===== config.mk =====
export PLATFORM = ihp-sg13g2
export DESIGN_NAME = lcd_frame_streamer_flat
export DESIGN_NICKNAME = d
export VERILOG_FILES = /design/src/rtl/lcd_frame_streamer_if.sv /design/src/rtl/lcd_frame_streamer.sv /design/src/flat_wrapper.sv
export SDC_FILE = /design/constraint.sdc
export NUM_CORES = 1
export LEC_CHECK = 0
export BUFFER_PORTS_ARGS = -buffer_cell sg13g2_buf_2
export CAP_MARGIN = 10
export CORE_ASPECT_RATIO = 1.1
export CORE_UTILIZATION = 38
export CTS_CLUSTER_SIZE = 7
export DETAILED_ROUTE_END_ITERATION = 10
export PLACE_DENSITY = 0.58
export SYNTH_ARGS = -nofsm -noshare
export SYNTH_HDL_FRONTEND = slang
export SYNTH_SLANG_ARGS = --single-unit

===== constraint.sdc =====
create_clock -name clk -period 1.6 [get_ports clk]
set_clock_uncertainty 0.05 [all_clocks]
set_input_delay 0.24 -clock clk [delete_from_list [all_inputs] [get_ports clk]]
set_output_delay 0.24 -clock clk [all_outputs]
set_load 0.05 [all_outputs]

===== src/rtl/lcd_frame_streamer_if.sv =====
// rtl/lcd_frame_streamer_if.sv - character stream link between frame streamer and LCD writer
//
// Signals:
//   ch_valid  streamer -> sink  character valid
//   ch_ready  sink -> streamer  character accepted when high with ch_valid
//   ch_data   streamer -> sink  ASCII character
//   ch_row    streamer -> sink  row of ch_data
//   ch_col    streamer -> sink  column of ch_data
// Modports: master (streamer side), slave (LCD writer side).

interface lcd_frame_streamer_if #(
    parameter int ROWS = 2,
    parameter int COLS = 16
);
    localparam int ROW_W = $clog2(ROWS) + 1;
    localparam int COL_W = $clog2(COLS) + 1;

    logic             ch_valid;
    logic             ch_ready;
    logic [7:0]       ch_data;
    logic [ROW_W-1:0] ch_row;
    logic [COL_W-1:0] ch_col;

    modport master (
        output ch_valid,
        output ch_data,
        output ch_row,
        output ch_col,
        input  ch_ready
    );

    modport slave (
        input  ch_valid,
        input  ch_data,
        input  ch_row,
        input  ch_col,
        output ch_ready
    );
endinterface


===== src/rtl/lcd_frame_streamer.sv =====
// rtl/lcd_frame_streamer.sv - snapshots CPU debug taps and streams one LCD frame of ASCII characters
//
// Ports:
//   clk, rst_n   clock (rising edge), asynchronous active-low reset
//   start        frame request pulse, honoured only while idle
//   mode         0 instr/PC, 1 register dump, 2 DMem dump, 3 banner
//   instr, pc    current instruction and PC
//   idx          base register/address index shown on row 0
//   words        ROWS data words, word r at [r*WORD_W +: WORD_W]
//   ch           character stream (master modport of lcd_frame_streamer_if)
//   busy         high whenever a frame is in progress
//   frame_done   one-cycle pulse after the last character is accepted
// Optional feature: define LCD_AUTO_REFRESH_EN to start a frame automatically
// after REFRESH_CYC idle cycles.

module lcd_frame_streamer #(
    parameter int COLS        = 16,
    parameter int ROWS        = 2,
    parameter int WORD_W      = 32,
    parameter int REFRESH_CYC = 1000000
) (
    input  logic                     clk,
    input  logic                     rst_n,
    input  logic                     start,
    input  logic [1:0]               mode,
    input  logic [15:0]              instr,
    input  logic [15:0]              pc,
    input  logic [3:0]               idx,
    input  logic [ROWS*WORD_W-1:0]   words,
    lcd_frame_streamer_if.master     ch,
    output logic                     busy,
    output logic                     frame_done
);
    localparam int ROW_W = $clog2(ROWS) + 1;
    localparam int COL_W = $clog2(COLS) + 1;
    localparam int ND    = WORD_W / 4;

    localparam logic [1:0] IDLE   = 2'd0;
    localparam logic [1:0] LATCH  = 2'd1;
    localparam logic [1:0] STREAM = 2'd2;
    localparam logic [1:0] DONE   = 2'd3;

    localparam logic [63:0] TXT_DEFAULT3 = "Default3";
    localparam logic [23:0] TXT_PC       = "PC=";
    localparam logic [23:0] TXT_REG      = "Reg";
    localparam logic [31:0] TXT_DMEM     = "DMem";

    logic [1:0]              state;
    logic [ROW_W-1:0]        row_q;
    logic [COL_W-1:0]        col_q;
    logic [1:0]              s_mode;
    logic [15:0]             s_instr;
    logic [15:0]             s_pc;
    logic [3:0]              s_idx;
    logic [ROWS*WORD_W-1:0]  s_words;
    logic                    go;

    function automatic logic [7:0] hex_ch(input logic [3:0] h);
        return (h < 4'd10) ? (8'h30 + {4'h0, h}) : (8'h37 + {4'h0, h});
    endfunction

`ifdef LCD_AUTO_REFRESH_EN
    logic [31:0] refresh_cnt;

    assign go = start || (refresh_cnt == 32'(REFRESH_CYC - 1));

    // Counts idle cycles only; any frame start or non-idle cycle restarts it.
    always_ff @(posedge clk or negedge rst_n) begin
        if (!rst_n) begin
            refresh_cnt <= '0;
        end else if (state != IDLE || go) begin
            refresh_cnt <= '0;
        end else begin
            refresh_cnt <= refresh_cnt + 32'd1;
        end
    end
`else
    assign go = start;
`endif

    always_ff @(posedge clk or negedge rst_n) begin
        if (!rst_n) begin
            state   <= IDLE;
            row_q   <= '0;
            col_q   <= '0;
            s_mode  <= '0;
            s_instr <= '0;
            s_pc    <= '0;
            s_idx   <= '0;
            s_words <= '0;
        end else begin
            case (state)
                IDLE: begin
                    if (go) state <= LATCH;
                end
                LATCH: begin
                    s_mode  <= mode;
                    s_instr <= instr;
                    s_pc    <= pc;
                    s_idx   <= idx;
                    s_words <= words;
                    row_q   <= '0;
                    col_q   <= '0;
                    state   <= STREAM;
                end
                STREAM: begin
                    if (ch.ch_ready) begin
                        if (col_q == COL_W'(COLS - 1)) begin
                            col_q <= '0;
                            if (row_q == ROW_W'(ROWS - 1)) begin
                                row_q <= '0;
                                state <= DONE;
                            end else begin
                                row_q <= row_q + 1'b1;
                            end
                        end else begin
                            col_q <= col_q + 1'b1;
                        end
                    end
                end
                default: state <= IDLE;
            endcase
        end
    end

    assign busy        = (state != IDLE);
    assign frame_done  = (state == DONE);
    assign ch.ch_valid = (state == STREAM);
    assign ch.ch_row   = row_q;
    assign ch.ch_col   = col_q;

    // Character generator: purely a function of the position counters and the
    // snapshot, so the output cannot move while a character waits for ready.
    int                c;
    int                r;
    int                ml;
    logic [31:0]       mn;
    logic [3:0]        ix;
    logic [WORD_W-1:0] w;
    logic [WORD_W-1:0] w_sh;
    logic [15:0]       pc_sh;
    logic [7:0]        ch_char;

    always_comb begin
        c       = int'(col_q);
        r       = int'(row_q);
        ix      = s_idx + 4'(r);
        w       = s_words[row_q*WORD_W +: WORD_W];
        w_sh    = '0;
        pc_sh   = '0;
        mn      = "    ";
        ml      = 0;
        ch_char = 8'h20;

        case (s_instr[15:12])
            4'h0: begin mn = "And "; ml = 3; end
            4'h1: begin mn = "or  "; ml = 2; end
            4'h2: begin mn = "Add "; ml = 3; end
            4'h3: begin mn = "Addi"; ml = 4; end
            4'h6: begin mn = "Sub "; ml = 3; end
            4'h7: begin mn = "SLT "; ml = 3; end
            4'h8: begin mn = "LW  "; ml = 2; end
            4'hA: begin mn = "SW  "; ml = 2; end
            4'hE: begin mn = "BNE "; ml = 3; end
            4'hF: begin mn = "Jump"; ml = 4; end
            default: begin mn = "    "; ml = 0; end
        endcase

        case (s_mode)
            2'd0: begin
                if (r == 0) begin
                    if (ml == 0) begin
                        // Unknown opcode: "Default" followed by a NUL byte.
                        if (c < 7)       ch_char = TXT_DEFAULT3[63-8*c -: 8];
                        else if (c == 7) ch_char = 8'h00;
                    end else if (c < ml) begin
                        ch_char = mn[31-8*c -: 8];
                    end else begin
                        case (c - ml)
                            0, 3, 6: ch_char = 8'h20;
                            1, 4, 7: ch_char = 8'h24;
                            2:       ch_char = hex_ch(s_instr[11:8]);
                            5:       ch_char = hex_ch(s_instr[7:4]);
                            8:       ch_char = hex_ch(s_instr[3:0]);
                            default: ch_char = 8'h20;
                        endcase
                    end
                end else if (r == 1) begin
                    if (c < 3) begin
                        ch_char = TXT_PC[23-8*c -: 8];
                    end else if (c < 7) begin
                        pc_sh   = s_pc >> (4 * (6 - c));
                        ch_char = hex_ch(pc_sh[3:0]);
                    end
                end
            end
            2'd1: begin
                if (c < 3) begin
                    ch_char = TXT_REG[23-8*c -: 8];
                end else if (c == 3) begin
                    ch_char = hex_ch(ix);
                end else if (c == 4) begin
                    ch_char = 8'h3A;
                end else if (c < 5 + ND) begin
                    w_sh    = w >> (4 * (ND - 1 - (c - 5)));
                    ch_char = hex_ch(w_sh[3:0]);
                end
            end
            2'd2: begin
                if (c < 4) begin
                    ch_char = TXT_DMEM[31-8*c -: 8];
                end else if (c == 4) begin
                    ch_char = hex_ch(ix);
                end else if (c == 5) begin
                    ch_char = 8'h3A;
                end else if (c < 6 + ND) begin
                    w_sh    = w >> (4 * (ND - 1 - (c - 6)));
                    ch_char = hex_ch(w_sh[3:0]);
                end
            end
            default: begin
                if (r == 0 && c < 8) ch_char = TXT_DEFAULT3[63-8*c -: 8];
            end
        endcase
    end

    assign ch.ch_data = ch_char;
endmodule

===== src/flat_wrapper.sv =====
// flat-port wrapper written by rule: the top's interface ports become plain ports
module lcd_frame_streamer_flat 
#(
    parameter int COLS        = 16,
    parameter int ROWS        = 2,
    parameter int WORD_W      = 32,
    parameter int REFRESH_CYC = 1000000
)
  (clk, rst_n, start, mode, instr, pc, idx, words, busy, frame_done, ch_ch_valid, ch_ch_data, ch_ch_row, ch_ch_col, ch_ch_ready);
  lcd_frame_streamer_if #(.ROWS(ROWS), .COLS(COLS)) ch_i ();
  input  logic clk;
  input  logic rst_n;
  input  logic start;
  input  logic [1:0] mode;
  input  logic [15:0] instr;
  input  logic [15:0] pc;
  input  logic [3:0] idx;
  input  logic [ROWS*WORD_W-1:0] words;
  output logic busy;
  output logic frame_done;
  output wire logic [$bits(ch_i.ch_valid)-1:0] ch_ch_valid;
  output wire logic [$bits(ch_i.ch_data)-1:0] ch_ch_data;
  output wire logic [$bits(ch_i.ch_row)-1:0] ch_ch_row;
  output wire logic [$bits(ch_i.ch_col)-1:0] ch_ch_col;
  input wire logic [$bits(ch_i.ch_ready)-1:0] ch_ch_ready;
  assign ch_ch_valid = ch_i.ch_valid;
  assign ch_ch_data = ch_i.ch_data;
  assign ch_ch_row = ch_i.ch_row;
  assign ch_ch_col = ch_i.ch_col;
  assign ch_i.ch_ready = ch_ch_ready;
  lcd_frame_streamer #(.COLS(COLS), .ROWS(ROWS), .WORD_W(WORD_W), .REFRESH_CYC(REFRESH_CYC)) u_core (.clk(clk), .rst_n(rst_n), .start(start), .mode(mode), .instr(instr), .pc(pc), .idx(idx), .words(words), .ch(ch_i), .busy(busy), .frame_done(frame_done));
endmodule

===== ihp-sg13g2_excerpts/config.mk =====
# Some lines of ihp-sg13g2/config.mk
# A value set with ?= is a default, which the design's own settings replace.
export DONT_USE_CELLS += \
sg13g2_lgcp_1 \
sg13g2_sighold \
sg13g2_slgcp_1 \
sg13g2_dfrbp_2
export IO_PLACER_V ?= Metal2
export IO_PLACER_H ?= Metal3
export MIN_ROUTING_LAYER    ?= Metal2
export MAX_ROUTING_LAYER    ?= Metal5

===== ihp-sg13g2_excerpts/tech.lef =====
# Some lines of ihp-sg13g2/lef/sg13g2_tech.lef
LAYER Metal1
  TYPE ROUTING ;
  DIRECTION HORIZONTAL ;
  PITCH 0.42 ;
  WIDTH 0.16 ;
END Metal1
LAYER Metal2
  TYPE ROUTING ;
  DIRECTION VERTICAL ;
  PITCH 0.48 ;
  WIDTH 0.20 ;
END Metal2
LAYER Metal3
  TYPE ROUTING ;
  DIRECTION HORIZONTAL ;
  PITCH 0.42 ;
  WIDTH 0.20 ;
END Metal3
LAYER Metal4
  TYPE ROUTING ;
  DIRECTION VERTICAL ;
  PITCH 0.48 ;
  WIDTH 0.20 ;
END Metal4
LAYER Metal5
  TYPE ROUTING ;
  DIRECTION HORIZONTAL ;
  PITCH 0.42 ;
  WIDTH 0.20 ;
END Metal5
# Some lines of ihp-sg13g2/lef/sg13g2_stdcell.lef
SITE CoreSite
  CLASS CORE ;
  SIZE 0.48 BY 3.78 ;
END CoreSite

===== ihp-sg13g2_excerpts/setRC.tcl =====
# Some lines of ihp-sg13g2/setRC.tcl
# kohm/um and pF/um, for estimates until the routed wires are extracted.
set_layer_rc -layer Metal2 -resistance 2.53519E-03 -capacitance 1.69121E-04
set_layer_rc -layer Metal3 -resistance 1.54329E-03 -capacitance 1.82832E-04
set_layer_rc -layer Metal4 -resistance 6.31424E-04 -capacitance 1.66454E-04
set_layer_rc -layer Metal5 -resistance 6.84051E-04 -capacitance 8.57431E-05
set_wire_rc -signal -resistance 2.07259E-03 -capacitance 1.73072E-04
set_wire_rc -clock -resistance 2.48603E-03 -capacitance 1.44812E-04

===== ihp-sg13g2_excerpts/cells.lib =====
/* Excerpt of the cell library that the flow read, with its values unchanged. It holds, for a
   selection of cell families, the type with the most instances after synthesis (run 1). It also
   covers part of the worst setup path after synthesis (run 1). Delay tables are given for some arcs
   of that path. Further tables are examples, with their first few index points only. Other cells,
   attributes and tables are omitted. */
/* ihp-sg13g2/lib/sg13g2_stdcell_typ_1p20V_25C.lib */
library (sg13g2_stdcell_typ_1p20V_25C) {
  delay_model : table_lookup;
  capacitive_load_unit (1,pf);
  leakage_power_unit : "1pW";
  time_unit : "1ns";
  voltage_unit : "1V";
  input_threshold_pct_fall : 50;
  input_threshold_pct_rise : 50;
  nom_temperature : 25;
  nom_voltage : 1.2;
  output_threshold_pct_fall : 50;
  output_threshold_pct_rise : 50;
  slew_lower_threshold_pct_fall : 20;
  slew_lower_threshold_pct_rise : 20;
  slew_upper_threshold_pct_fall : 80;
  slew_upper_threshold_pct_rise : 80;
  operating_conditions (sg13g2_stdcell_typ_1p20V_25C) {
    process : 1;
    temperature : 25;
    voltage : 1.2;
  }
  lu_table_template (TIMING_DELAY_7x7ds1) {
    variable_1 : input_net_transition;
    variable_2 : total_output_net_capacitance;
  }
  power_lut_template (passive_POWER_7x1ds1) {
    variable_1 : input_transition_time;
  }
  cell (sg13g2_buf_16) {
    area : 45.36;
    pin (X) {
      direction : "output";
      function : "A";
      max_capacitance : 4.8;
      timing () {
        related_pin : "A";
        timing_sense : positive_unate;
        timing_type : combinational;
        cell_rise (TIMING_DELAY_7x7ds1) {
          index_1 ("0.0186, 0.0966, 0.174, 0.3294, 0.6408, 1.263, 2.5074");
          index_2 ("0.001, 0.3744, 0.624, 1.0368, 1.728, 2.88, 4.8");
          values ( \
            "0.0559696, 0.129942, 0.174003, 0.246122, 0.366899, 0.567565, 0.901839", \
            "0.09361, 0.168776, 0.212744, 0.284899, 0.405533, 0.606663, 0.940961", \
            "0.118026, 0.195208, 0.238981, 0.311206, 0.431669, 0.632459, 0.966917", \
            "0.153532, 0.234971, 0.278392, 0.350112, 0.470125, 0.670778, 1.00496", \
            "0.20233, 0.294003, 0.336776, 0.408536, 0.527923, 0.72739, 1.06152", \
            "0.267844, 0.375442, 0.419163, 0.490642, 0.60992, 0.808407, 1.14129", \
            "0.357741, 0.487835, 0.534002, 0.609052, 0.728364, 0.926306, 1.25873" \
          );
        }
      }
    }
    pin (A) {
      direction : "input";
      capacitance : 0.0170499;
    }
  }
  cell (sg13g2_dfrbpq_1) {
    area : 48.9888;
    cell_leakage_power : 510.516;
    pin (Q) {
      direction : "output";
      function : "IQ";
      max_capacitance : 0.3;
    }
    pin (CLK) {
      direction : "input";
      capacitance : 0.00276968;
      internal_power () {
        rise_power (passive_POWER_7x1ds1) {
          index_1 ("0.0186, 0.0966");
          values ( \
            "0.0110468, 0.0106605" \
          );
        }
      }
    }
    pin (D) {
      direction : "input";
      capacitance : 0.00141962;
    }
    pin (RESET_B) {
      direction : "input";
      capacitance : 0.00508666;
    }
    ff (IQ,IQN) {
      clear : "RESET_B'";
      clocked_on : "CLK";
      next_state : "D";
    }
  }
  cell (sg13g2_mux2_1) {
    area : 18.144;
    cell_leakage_power : 246.339;
    pin (X) {
      direction : "output";
      function : "(!S*A0)+(S*A1)";
      max_capacitance : 0.3;
    }
    pin (A0) {
      direction : "input";
      capacitance : 0.00278055;
    }
    pin (A1) {
      direction : "input";
      capacitance : 0.00288461;
    }
    pin (S) {
      direction : "input";
      capacitance : 0.00505031;
    }
  }
  cell (sg13g2_o21ai_1) {
    area : 9.072;
    cell_leakage_power : 126.64;
    pin (Y) {
      direction : "output";
      function : "!((A1+A2)*B1)";
      max_capacitance : 0.3;
    }
    pin (A1) {
      direction : "input";
      capacitance : 0.00337155;
    }
    pin (A2) {
      direction : "input";
      capacitance : 0.0033406;
    }
    pin (B1) {
      direction : "input";
      capacitance : 0.00320963;
    }
  }
  cell (sg13g2_xnor2_1) {
    area : 14.5152;
    pin (Y) {
      direction : "output";
      function : "!(A^B)";
      max_capacitance : 0.3;
      timing () {
        related_pin : "A";
        timing_sense : non_unate;
        timing_type : combinational;
        cell_fall (TIMING_DELAY_7x7ds1) {
          index_1 ("0.0186, 0.0966, 0.174, 0.3294, 0.6408, 1.263, 2.5074");
          index_2 ("0.001, 0.0234, 0.039, 0.0648, 0.108, 0.18, 0.3");
          values ( \
            "0.0484446, 0.143705, 0.208369, 0.315082, 0.493501, 0.790725, 1.28599", \
            "0.0771565, 0.180533, 0.245791, 0.352727, 0.531286, 0.828727, 1.32394", \
            "0.0959418, 0.212407, 0.280224, 0.388321, 0.567113, 0.86474, 1.36094", \
            "0.121883, 0.265173, 0.340749, 0.455482, 0.637752, 0.935898, 1.43133", \
            "0.155637, 0.347975, 0.440099, 0.571461, 0.76965, 1.07788, 1.57575", \
            "0.196642, 0.470174, 0.590158, 0.755653, 0.989255, 1.33343, 1.85695", \
            "0.25427, 0.635361, 0.806141, 1.02867, 1.32892, 1.74617, 2.34417" \
          );
        }
      }
    }
    pin (A) {
      direction : "input";
      capacitance : 0.00562179;
    }
    pin (B) {
      direction : "input";
      capacitance : 0.00508831;
    }
  }
}

# Cells and area after synthesis (run 1), for the excerpt's cell types
synth_cell_usage:
  columns: ["cell", "count", "area_um2"]
  rows:
  - ["mux2_1", 129, 2340.6]
  - ["dfrbpq_1", 111, 5437.8]
  - ["o21ai_1", 82, 743.9]
  - ["xnor2_1", 11, 159.7]
  - ["buf_16", 5, 226.8]
  - ["types not in the excerpt (34)", 521, 5599.6]
  - ["total", 859, 14508.3]

# Slew, load and delay along the worst setup path after synthesis (run 1)
# No wires, ideal clock.
synth_launch:
  kind: "register to output"
  launch_clk_at_ns: 0.0000
synth_path_arcs:
  columns: ["cell", "arc", "edges", "input_transition_ns", "fanout", "output_load_pF", "arc_delay_ns", "out_arrival_ns"]
  rows:
  - ["dfrbpq_1", "CLK to Q", "rise to rise", 0.0000, 2, 0.0673, 0.3347, 0.3347]
  - ["buf_16", "A to X", "rise to rise", 0.2792, 9, 0.0457, 0.1516, 0.4864]
  - ["buf_8", "A to X", "rise to rise", 0.0372, 10, 0.0684, 0.0914, 0.5777]
  - ["mux4_1", "S0 to X", "rise to fall", 0.0476, 1, 0.0028, 0.2162, 0.7939]
  - ["mux2_1", "A1 to X", "fall to fall", 0.0380, 1, 0.0029, 0.1113, 0.9052]
  - ["a22oi_1", "B1 to Y", "fall to rise", 0.0354, 1, 0.0026, 0.0731, 0.9783]
  - ["or3_1", "A to X", "rise to rise", 0.0647, 3, 0.0089, 0.1127, 1.0910]
  - ["nand3_1", "A to Y", "rise to fall", 0.0490, 2, 0.0058, 0.0838, 1.1748]
  - ["nand2_1", "B to Y", "fall to rise", 0.0762, 3, 0.0117, 0.0820, 1.2568]
  - ["xnor2_1", "A to Y", "rise to fall", 0.0695, 1, 0.0030, 0.0764, 1.3332]
  - ["a22oi_1", "A2 to Y", "fall to rise", 0.0497, 1, 0.0031, 0.0859, 1.4191]
  - ["nand4_1", "D to Y", "rise to fall", 0.0726, 1, 0.0500, 0.4902, 1.9094]
synth_capture:
  arrival_ns: 1.9094
  t_required_ns: 1.3100
  slack_ns: -0.5994

==> metrics.csv, run 1 <==
metric,value,unit
die_area,0.0531,sq mm
place_congestion,0.535,
syn_to_final_growth,36.2,%
grt_max_degree,17,
leakage,1230,nW
antenna_cells,0,
r2r_cells,9,
rsz0062_at_grt,yes,
rows,53,
grt_usage,9.31,%
syn_avg_cell_area,16.9,sq um
synthTopCellsByCount,"mux2_1 (129), dfrbpq_1 (111), o21ai_1 (82)",
p_per_area,925,mW/mm^2
vias_per_cell,6.08,
finalSetupViolations,7,
grt_pass1_wl,57000,um
fillers,2114,
min_from,instr[15],
r2r-start,u_core.ch.ch_col[0]$_DFFE_PN0P_,
die_h,240,um
finalCritPeriodShare,144,%
port_buffers,122,
yosysUniqueCellTypes,39,
worst-path-buf-inv,4,
dp_hpwl,30400,um
power,18.3,mW
startpoint_type,register,
drt-total-wl,37500,um
wl_per_cell,27.5,um
violations,"max-fanout violations, negative setup slack",
wl_metal2,18900,um
core_area,0.0372,sq mm
antenna_found_initial,0,
fin_ws,-0.711,ns
critPathMaxFanout,7,
dp.cells,1282,
hold_viol,0,
cts_htree_levels,4,
cts_buffers,17,
cts_tree,done,
rrSetupSlack,0.18,ns
maxCapViolations,0,
synthCells,859,
synth_area_leaders,"dfrbpq_1 (37%), mux2_1 (16%), mux4_1 (5.8%)",
final_layout_size_suffix_gt1_share,20.3,%
required,1.31,ns
max_slew_margin,89.6,%
irDropWorstVdd,18.4,mV
critPathMaxStageDelay,0.21,ns
ios,124,
final-seq-area,0.00545,sq mm
syn-num-nets,965,
overflow,0,
worstMarginPinSlew,0.262,ns
metal3_length,16800,um
fin_crit,2.31,ns
yosysSeqAreaShare,37.5,%
r2r_end,u_core.ch.ch_row[0]$_DFFE_PN0P_,
cpLargestDelayFamily,simple AND/OR/NAND/NOR gates,
whs_path_depth,3,
max-clock-path-buffers,2,
worst_ep_arrival_time,2.02,ns
outcome,finished with violations,
min_to,u_core.s_instr[15]$_DFFE_PN0P_,
multi_input_area,0.00801,sq mm
cp-end-kind,output port,
start_util,39.0,%
drtPass1Iterations,5,
path_cells,"buf_4, o21ai_1, buf_1, buf_1, a22oi_1, or3_1, nand3_1, nand2_2, xnor2_1, a22oi_1, nand4_1, buf_4",
maxSlewViolCount,0,
detailedRoute.firstIterationViolations,396,
wl_metal4,1770,um
yosys_warnings,1,
post-route-util,53.1,%
yosys.area.top_type_share,37.5,%
nWellTaps,0,
drv_fanout,1,
cts_sinks,111,
antenna_left,0,
grt_pass1_vias,8467,
crit_slowest_cell,dfrbpq_2,
hold_slack,0.0529,ns
criticalPathCategory,reg -> out,
cts_root_buf,buf_8,
fmax,433,MHz
synth_top_area_cell,dfrbpq_1,
clkLatencyLatePin,0.32,ns
place_area,0.0180,sq mm
layout.nets,1456,
die_x,221,um
postLayoutCellArea,0.0198,sq mm
tns,-4.64,ns
syn-cell-area,0.0145,sq mm
routed-via-count,8292,
yosys_register_bits,111,
clk_pin_slew,0.03,ns
synth-main-ff-cell,dfrbpq_1,
dp_slack,-0.409,ns
drc,0,
hold_path.class,in -> reg,
finalNonFillerCells,1363,
yosysMostFrequentCell,mux2_1,
report_power, final:
part	total [mW]	internal (mW)	switching, mW
clock	2.45	1.60	0.844
sequential	6.39	5.62	0.769
combinational	9.44	4.85	4.59
total	18.3	12.1	6.20
cells in the final DEF (no fill, tap or decap), types with 19 or more instances in the layout:
cell type      Yosys  routed
o21ai_1           82      82
nand3_1           21      21
mux2_1           129     129
buf_1             35     312
buf_2             19     167
buf_16             5      19
nand2_1           57      54
a21oi_1           48      45
nor2_1            63      60
a22oi_1           39      39
nand2b_1          29      29
buf_8             13      28
dlygate4sd3_1      0      37
dfrbpq_1         111     104
inv_1             20      21
mux4_1            22      22
how the worst max path moves through the flow:
stage | to | from | slack [ns] | cells after the start
3_5_place_dp | ch_ch_data[0] | u_core.ch.ch_col[1]$_DFFE_PN0P_ | -0.41 | 13
5_1_grt | ch_ch_data[1] | u_core.ch.ch_col[0]$_DFFE_PN0P_ | -0.92 | 11
3_3_place_gp | ch_ch_data[5] | u_core.ch.ch_row[0]$_DFFE_PN0P_ | -0.41 | 12
4_1_cts | ch_ch_data[0] | u_core.ch.ch_col[1]$_DFFE_PN0P_ | -0.71 | 13
6_report | ch_ch_data[0] | u_core.ch.ch_col[0]$_DFFE_PN0P_ | -0.71 | 12
2_1_floorplan | ch_ch_data[0] | u_core.ch.ch_col[0]$_DFFE_PN0P_ | -0.44 | 11
worst reg2reg max path: cells and delay by family (launching register included):
kind / cells / stage delay, ns
compound gates: 2 / 0.18
buf+inv: 3 / 0.38
flops: 1 / 0.22
simple gates: 4 / 0.42
logic make-up after synthesis:
| group | share of synthesized area (%) |
|---|---|
| flops | 37.5 |
| simple gates | 16.9 |
| other cells | 0.0500 |
| mux | 21.9 |
| compound gates | 14.2 |
| buf+inv | 8.02 |
| xor+xnor | 1.50 |
area by class of cell:
cell class,count,share of cell area (%)
clock buffer,31,4.31
multi-input combinational,648,40.5
inverter,21,0.606
timing repair buffer,550,26.9
tie,1,0.0367
clock inverter,1,0.0276
sequential,111,27.6
sequential cells by signal, summed over array words and instances, names as in the netlist:
signal / flops
u_core.ch.ch_col: 5
u_core.ch.ch_row: 2
u_core.s_idx: 4
u_core.s_instr: 16
u_core.s_mode: 2
u_core.s_pc: 16
u_core.s_words: 64
u_core.state: 2
repair_timing:
item / in CTS / in global routing
gates resized for setup: 19 / 13
setup buffers: 8 / 4
pin swaps: 19 / 10
cloned: 0 / 0
endpoints found under the hold margin: 0 / 37
hold buffers: 0 / 37
setup endpoints to repair: 7 / 8
metal layers:
layer / track usage, % / part of all wire [%] / vias up
Metal3: 15.2 / 45 / 281
Metal1: - / - / 4207
Metal5: 0 / 0.11 / -
Metal2: 22.4 / 50 / 3802
Metal4: 0.293 / 4.7 / 2
Note: power is estimated with default switching activity, not from simulation.
==> inputs of run 2 (changes only) <==
--- a/config.mk
+++ b/config.mk
@@ -11,7 +11,6 @@
 export CORE_UTILIZATION = 38
 export CTS_CLUSTER_SIZE = 7
 export DETAILED_ROUTE_END_ITERATION = 10
-export PLACE_DENSITY = 0.58
 export SYNTH_ARGS = -nofsm -noshare
 export SYNTH_HDL_FRONTEND = slang
 export SYNTH_SLANG_ARGS = --single-unit
==> run 2 against run 1 <==
Largest power group unchanged. Non-clock buffer count shrank 5. Total power shrank 0.63%. First-iteration DRC count increased by 26%. The flow still finishes with violations (max-fanout violations, negative setup slack). Design area down 1.5%. Combinational power is 1% lower. Largest cell class unchanged. Routed wire length down 2.3%. Utilization down 0.78 points. Sequential share of layout area grew 0.44 points. Via count is 0.55% lower. Sequential power about the same. Clock power hardly changed.
==> metrics.csv, run 2 (synthesis gave the netlist of run 1 again) <==
metric,value,unit,change
final_layout_size_suffix_gt1_share,18.8,%,-1.5 points
vias_per_cell,6.07,,-0.19%
rrSetupSlack,0.18,ns,about the same
wl_metal4,1850,um,+4.5%
largest_register_ffs,64,,unchanged
p_comb_share,51.4,%,-0.3 points
place_congestion,0.543,,+1.4%
r2r-start,u_core.ch.ch_col[2]$_DFFE_PN0P_,,
grt_pass1_wl,55600,um,-2.5%
crit_slowest_cell,dfrbpq_2,,
power,18.2,mW,-0.63%
fin_ws,-0.680,ns,+0.0303 ns
cts_tree,done,,
cts_root_buf,buf_8,,
dp_hpwl,29800,um,-2.0%
criticalPathCategory,reg -> out,,
grt_usage,9.05,%,-0.25 points
port_buffers,122,,unchanged
min_to,u_core.s_pc[3]$_DFFE_PN0P_,,
mostFrequentLayoutCells,"buf_1 (337), buf_2 (156), mux2_1 (129), dfrbpq_1 (101), o21ai_1 (82)",,
p_clk_share,13.4,%,about the same
postLayoutCellArea,0.0195,sq mm,-1.5%
drtPass1Iterations,5,,unchanged
clkLatencyLatePin,0.29,ns,-0.03 ns
swShare,33.8,%,-0.13 points
worst_ep_arrival_time,1.99,ns,-0.03 ns
rows,53,,unchanged
internal_power,12.0,mW,-0.43%
hold_path.class,in -> reg,,
cts_htree_levels,4,,unchanged
metal3_length,16100,um,-4.1%
grt_max_degree,17,,unchanged
drv_fanout,1,,unchanged
overflow,0,,unchanged
p_per_area,933,mW/mm^2,+0.86%
antenna_left,0,,unchanged
drt-total-wl,36700,um,-2.3%
final_common_cell,buf_1,,
outcome,finished with violations,,
cts_buffers,17,,unchanged
detailedRoute.firstIterationViolations,497,,+26%
critPathMaxStageDelay,0.27,ns,+0.06 ns
critPathMaxFanout,8,,+1
irDropWorstVdd,18.7,mV,+1.4%
maxCapViolations,0,,unchanged
whs_path_depth,2,,-1
violations,"max-fanout violations, negative setup slack",,
place_area,0.0178,sq mm,-1.3%
routed-via-count,8246,,-0.55%
p_switching,6.14,mW,-1.0%
max-clock-path-buffers,2,,unchanged
clk_pin_slew,0.03,ns,about the same
startpoint_type,register,,
drc,0,,unchanged
r2r_cells,9,,unchanged
rsz0062_at_grt,yes,,
required,1.31,ns,about the same
ios,124,,unchanged
hold_viol,0,,unchanged
dp.cells,1273,,-0.70%
fin_crit,2.28,ns,-0.0303 ns
leakage,1240,nW,+0.84%
die_area,0.0531,sq mm,unchanged
max_slew_margin,89.2,%,-0.37 points
fmax,439,MHz,+1.3%
finalNonFillerCells,1358,,-0.37%
finalCritPeriodShare,143,%,-1.9 points
syn_to_final_growth,34.1,%,
path_cells,"buf_8, buf_16, mux2_1, a22oi_1, o21ai_1, o21ai_1, buf_1, buf_1, buf_1, o21ai_1, nand2_1, nand4_1, buf_4",,
finalSetupViolations,7,,unchanged
antenna_cells,0,,unchanged
core_area,0.0372,sq mm,unchanged
regMostFlops,u_core.s_words,,
power_frac_seq,35.2,%,+0.2 points
cts_sinks,111,,unchanged
grt_pass1_vias,8167,,-3.5%
wl_per_cell,27.0,um,-1.9%
die_x,221,um,unchanged
wl_metal2,18700,um,-1.2%
start_util,39.0,%,unchanged
cp-end-kind,output port,,
die_h,240,um,unchanged
nWellTaps,0,,unchanged
reg.largest.list,"u_core.s_words (64), u_core.s_instr (16), u_core.s_pc (16)",,
maxSlewViolCount,0,,unchanged
min_from,pc[3],,
worstMarginPinSlew,0.271,ns,+0.00919 ns
layout.nets,1451,,-0.34%
antenna_found_initial,0,,unchanged
r2r_end,u_core.ch.ch_row[0]$_DFFE_PN0P_,,
[run 2: layout make-up]
| type | count | area [sq um] |
|---|---|---|
| Multi-Input combinational cell | 648 | 7980 |
| Inverter | 21 | 116 |
| Clock buffer | 31 | 851 |
| Clock inverter | 1 | 5.44 |
| Fill cell | 2135 | 17800 |
| Sequential cell | 111 | 5460 |
| Tie cell | 1 | 7.26 |
| Timing Repair Buffer | 545 | 5050 |
[run 2: worst max path at each step]
| stage | startpoint | endpoint | slack, ns |
|---|---|---|---|
| floorplan | u_core.ch.ch_col[0]$_DFFE_PN0P_ | ch_ch_data[0] | -0.44 |
| CTS | u_core.ch.ch_col[1]$_DFFE_PN0P_ | ch_ch_data[0] | -0.71 |
| global placement | u_core.ch.ch_col[1]$_DFFE_PN0P_ | ch_ch_data[0] | -0.44 |
| finish | u_core.ch.ch_row[0]$_DFFE_PN0P_ | ch_ch_data[0] | -0.68 |
| global route | u_core.s_instr[12]$_DFFE_PN0P_ | ch_ch_data[5] | -0.84 |
| detailed placement | u_core.ch.ch_col[1]$_DFFE_PN0P_ | ch_ch_data[0] | -0.47 |
[run 2: what timing repair did]
action | 4_1_cts | 5_1_grt
endpoints found under the hold margin | 0 | 27
pin swaps | 33 | 22
hold buffers | 0 | 27
endpoints found under the setup margin | 7 | 7
gates cloned | 0 | 0
gates resized for setup | 24 | 10
setup buffers | 23 | 4
[run 2: worst max-delay path: cells and delay by family (launching register included)]
family / cells / cell delay [ns]
buffers and inverters: 6 / 0.62
multiplexers: 1 / 0.15
flip-flops: 1 / 0.27
AO/OA/AOI/OAI: 4 / 0.45
AND/OR/NAND/NOR: 2 / 0.22
[run 2: layer usage]
metal | share of wire (%) | vias to the layer above | global-route usage [%]
Metal5 | 0.025 | - | 0
Metal4 | 5.0 | 2 | 0.138
Metal3 | 44 | 310 | 14.3
Metal2 | 51 | 3732 | 22.5
Metal1 | - | 4202 | -
[run 2: power groups by stage]
stage	combinational, mW	clock [mW]	sequential (mW)
3_5_place_dp	8.78	0	6.40
2_1_floorplan	5.92	0	6.13
3_3_place_gp	8.69	0	6.38
5_1_grt	10.1	2.60	6.52
4_1_cts	9.16	2.48	6.39
6_report	9.33	2.44	6.39
[run 2: per-stage QoR]
step / TNS, ns / hold slack, ns / utilization [%] / setup slack (ns)
after floorplan: -2.33 / 0.249 / - / -0.439
after global routing: -5.54 / 0.000795 / 52.3 / -0.837
after detailed placement: -2.75 / 0.263 / 47.8 / -0.472
after CTS: -4.60 / 0.0339 / 50.9 / -0.714
after global placement: -2.58 / 0.259 / 47.8 / -0.443
final: -4.45 / 0.0630 / 52.3 / -0.680
==> inputs of run 3 (changes only) <==
==> constraint.sdc (replaced) <==
create_clock -name clk -period 2.3 [get_ports clk]
set_clock_uncertainty 0.05 [all_clocks]
set_input_delay 0.345 -clock clk [delete_from_list [all_inputs] [get_ports clk]]
set_output_delay 0.345 -clock clk [all_outputs]
set_load 0.01 [all_outputs]
==> run 3 against run 2 <==
The run still ends with max-fanout violations, negative setup slack unresolved. Total power decreased by 37%. Clock power fell by 35%. Combinational power is 42% lower. Design area fell by 11%. Critical path type unchanged. Global-route usage is 0.33 points lower. Clock-buffer cell count is 14 lower. Critical path depth increased by 1. Sequential share of layout area grew 3.5 points. Sequential power decreased by 30%. Final cell count down 19%. Worst setup slack better by 0.54 ns. Utilization is 5.9 points lower.
==> metrics.csv, run 3 (synthesis gave the netlist of run 1 again) <==
metric,value,unit,change
outcome,finished with violations,,
violations,"max-fanout violations, negative setup slack",,
grt_max_degree,17,,unchanged
ios,124,,unchanged
syn_to_final_growth,19.0,%,
start_util,39.0,%,unchanged
postLayoutCellArea,0.0173,sq mm,-11%
drtPass1Iterations,5,,unchanged
largest_register_ffs,64,,unchanged
crit_end,ch_ch_data[3],,
finalSetupViolations,7,,unchanged
grt_pass1_wl,53000,um,-4.6%
worstMarginPinSlew,0.273,ns,+0.00264 ns
cts_buffers,17,,unchanged
dp_hpwl,27900,um,-6.3%
tns,-0.664,ns,+3.78 ns
grt_use_metal4,0.496,%,+0.36 points
rsz0062_at_grt,yes,,
clk_pin_slew,0.03,ns,about the same
nWellTaps,0,,unchanged
port_buffers,122,,unchanged
path_cells,"buf_8, buf_2, o21ai_1, buf_1, a22oi_1, or3_1, nand3_1, buf_1, buf_1, buf_1, nand2b_1, nand2b_1, nand4_1, buf_2",,
hold_buffers,0,,unchanged
grt_pass1_vias,7573,,-7.3%
antenna_cells,0,,unchanged
dp_slack,0.0138,ns,+0.486 ns
fin_ws,-0.142,ns,+0.538 ns
cp-startpoint,u_core.ch.ch_col[1]$_DFFE_PN0P_,,
place_congestion,0.525,,-3.3%
irDropWorstVdd,10.6,mV,-43%
layout.nets,1211,,-17%
cpLargestDelayFamily,buffers and inverters,,
crit_slowest_cell,dfrbpq_2,,
core_area,0.0372,sq mm,unchanged
die_x,221,um,unchanged
die_area,0.0531,sq mm,unchanged
overflow,0,,unchanged
worst_ep_arrival_time,2.05,ns,+0.06 ns
fin_crit,2.44,ns,
cts_htree_levels,4,,unchanged
reg.largest.list,"u_core.s_words (64), u_core.s_instr (16), u_core.s_pc (16)",,
maxSlewViolCount,0,,unchanged
die_h,240,um,unchanged
routed-via-count,7492,,-9.1%
leakage,1360,nW,+9.6%
path_common_cell,buf_1,,
min_from,idx[2],,
power,11.5,mW,-37%
final_common_cell,buf_2,,
cts_tree,done,,
wl_per_cell,32.0,um,+18%
fmax,409,MHz,
r2r_cells,8,,-1
antenna_found_initial,0,,unchanged
cts_root_buf,buf_8,,
place_area,0.0157,sq mm,-12%
power_frac_seq,39.2,%,+4.0 points
top_usage_layer,Metal2,,
max_slew_margin,89.1,%,-0.11 points
final_layout_size_suffix_gt1_share,22.6,%,+3.9 points
critPathMaxFanout,5,,-3
drv_fanout,1,,unchanged
use_metal3,14.2,%,-0.14 points
vias_per_cell,6.79,,+12%
r2r_end,u_core.ch.ch_row[0]$_DFFE_PN0P_,,
finalCritPeriodShare,106,%,
antenna_left,0,,unchanged
p_per_area,664,mW/mm^2,-29%
detailedRoute.firstIterationViolations,494,,-0.60%
maxCapViolations,0,,unchanged
crit_cells,14,,+1
startpoint_type,register,,
fillers,2200,,+3.0%
required,1.90,ns,+0.59 ns
critPathMaxStageDelay,0.21,ns,-0.06 ns
worst-path-buf-inv,7,,+1
hold_path.class,in -> reg,,
metal2_usage,20.8,%,-1.7 points
drc,0,,unchanged
cp-end-kind,output port,,
mostFrequentLayoutCells,"buf_2 (155), mux2_1 (128), buf_1 (126), dfrbpq_1 (105), o21ai_1 (82)",,
max-clock-path-buffers,2,,unchanged
drt-total-wl,35300,um,-3.7%
regMostFlops,u_core.s_words,,
hold_viol,0,,unchanged
swShare,33.0,%,-0.77 points
internal_power,7.67,mW,-36%
cts_sinks,111,,unchanged
rows,53,,unchanged
criticalPathCategory,reg -> out,,
rrSetupSlack,0.83,ns,+0.65 ns
grt_usage,8.72,%,-0.33 points
p_comb_share,46.9,%,-4.5 points
p_clk_share,13.9,%,+0.5 points
clkLatencyLatePin,0.31,ns,+0.02 ns
p_switching,3.79,mW,-38%
r2r-start,u_core.ch.ch_col[1]$_DFFE_PN0P_,,
## run 3: layout make-up
cell class	instances	area, sq um	share of cell area [%]
Clock inverter	1	5.44	0.0315
Multi-Input combinational cell	648	8070	46.7
Tie cell	1	7.26	0.0420
Sequential cell	111	5450	31.6
Clock buffer	17	749	4.34
Inverter	21	118	0.683
Timing Repair Buffer	305	2870	16.6
## run 3: how the worst min path moves through the flow
| stage | cells past startpoint | slack (ns) | to |
|---|---|---|---|
| CTS | 3 | 0.14 | u_core.s_idx[2]$_DFFE_PN0P_ |
| global placement | 1 | 0.26 | u_core.s_pc[9]$_DFFE_PN0P_ |
| floorplan | 1 | 0.25 | u_core.s_pc[0]$_DFFE_PN0P_ |
| finish | 3 | 0.14 | u_core.s_idx[2]$_DFFE_PN0P_ |
| detailed placement | 1 | 0.26 | u_core.s_pc[13]$_DFFE_PN0P_ |
| global route | 3 | 0.06 | u_core.s_idx[2]$_DFFE_PN0P_ |
## run 3: per-layer routing
metal	up-vias	wire length, um	part of all wire, %
Metal5	-	0	0
Metal4	0	2000	5.7
Metal3	299	16000	45
Metal2	3498	17300	49
Metal1	3695	-	-
## run 3: power groups by stage
stage	sequential, mW	clock, mW	combinational (mW)
floorplan	4.22	0	3.83
global placement	4.49	0	4.80
detailed placement	4.50	0	4.83
CTS	4.50	1.62	5.18
global route	4.60	1.70	5.81
finish	4.49	1.59	5.37
## run 3: worst register-to-register path: stages, from the launching register on
cell,delay (ns)
dfrbpq_2,0.22
buf_8,0.09
buf_2,0.10
and2_2,0.14
buf_2,0.13
buf_2,0.13
nand2_1,0.16
nor3_1,0.18
o21ai_1,0.13
## run 3: repair_timing
| action | 4_1_cts | 5_1_grt |
|---|---|---|
| setup buffers | 40 | 7 |
| pin swaps | 27 | 23 |
| hold endpoints to repair | 0 | 0 |
| resized for setup | 71 | 22 |
| setup endpoints to repair | 7 | 7 |
## run 3: stage by stage
stage / utilization [%] / hold WS [ns] / cells
final: 46.4 / 0.143 / 1104
after global routing: 46.4 / 0.0637 / 1104
after CTS: 45.9 / 0.140 / 1098
after detailed placement: 42.2 / 0.261 / 1042
after global placement: 42.2 / 0.258 / 1042
after floorplan: - / 0.249 / 859
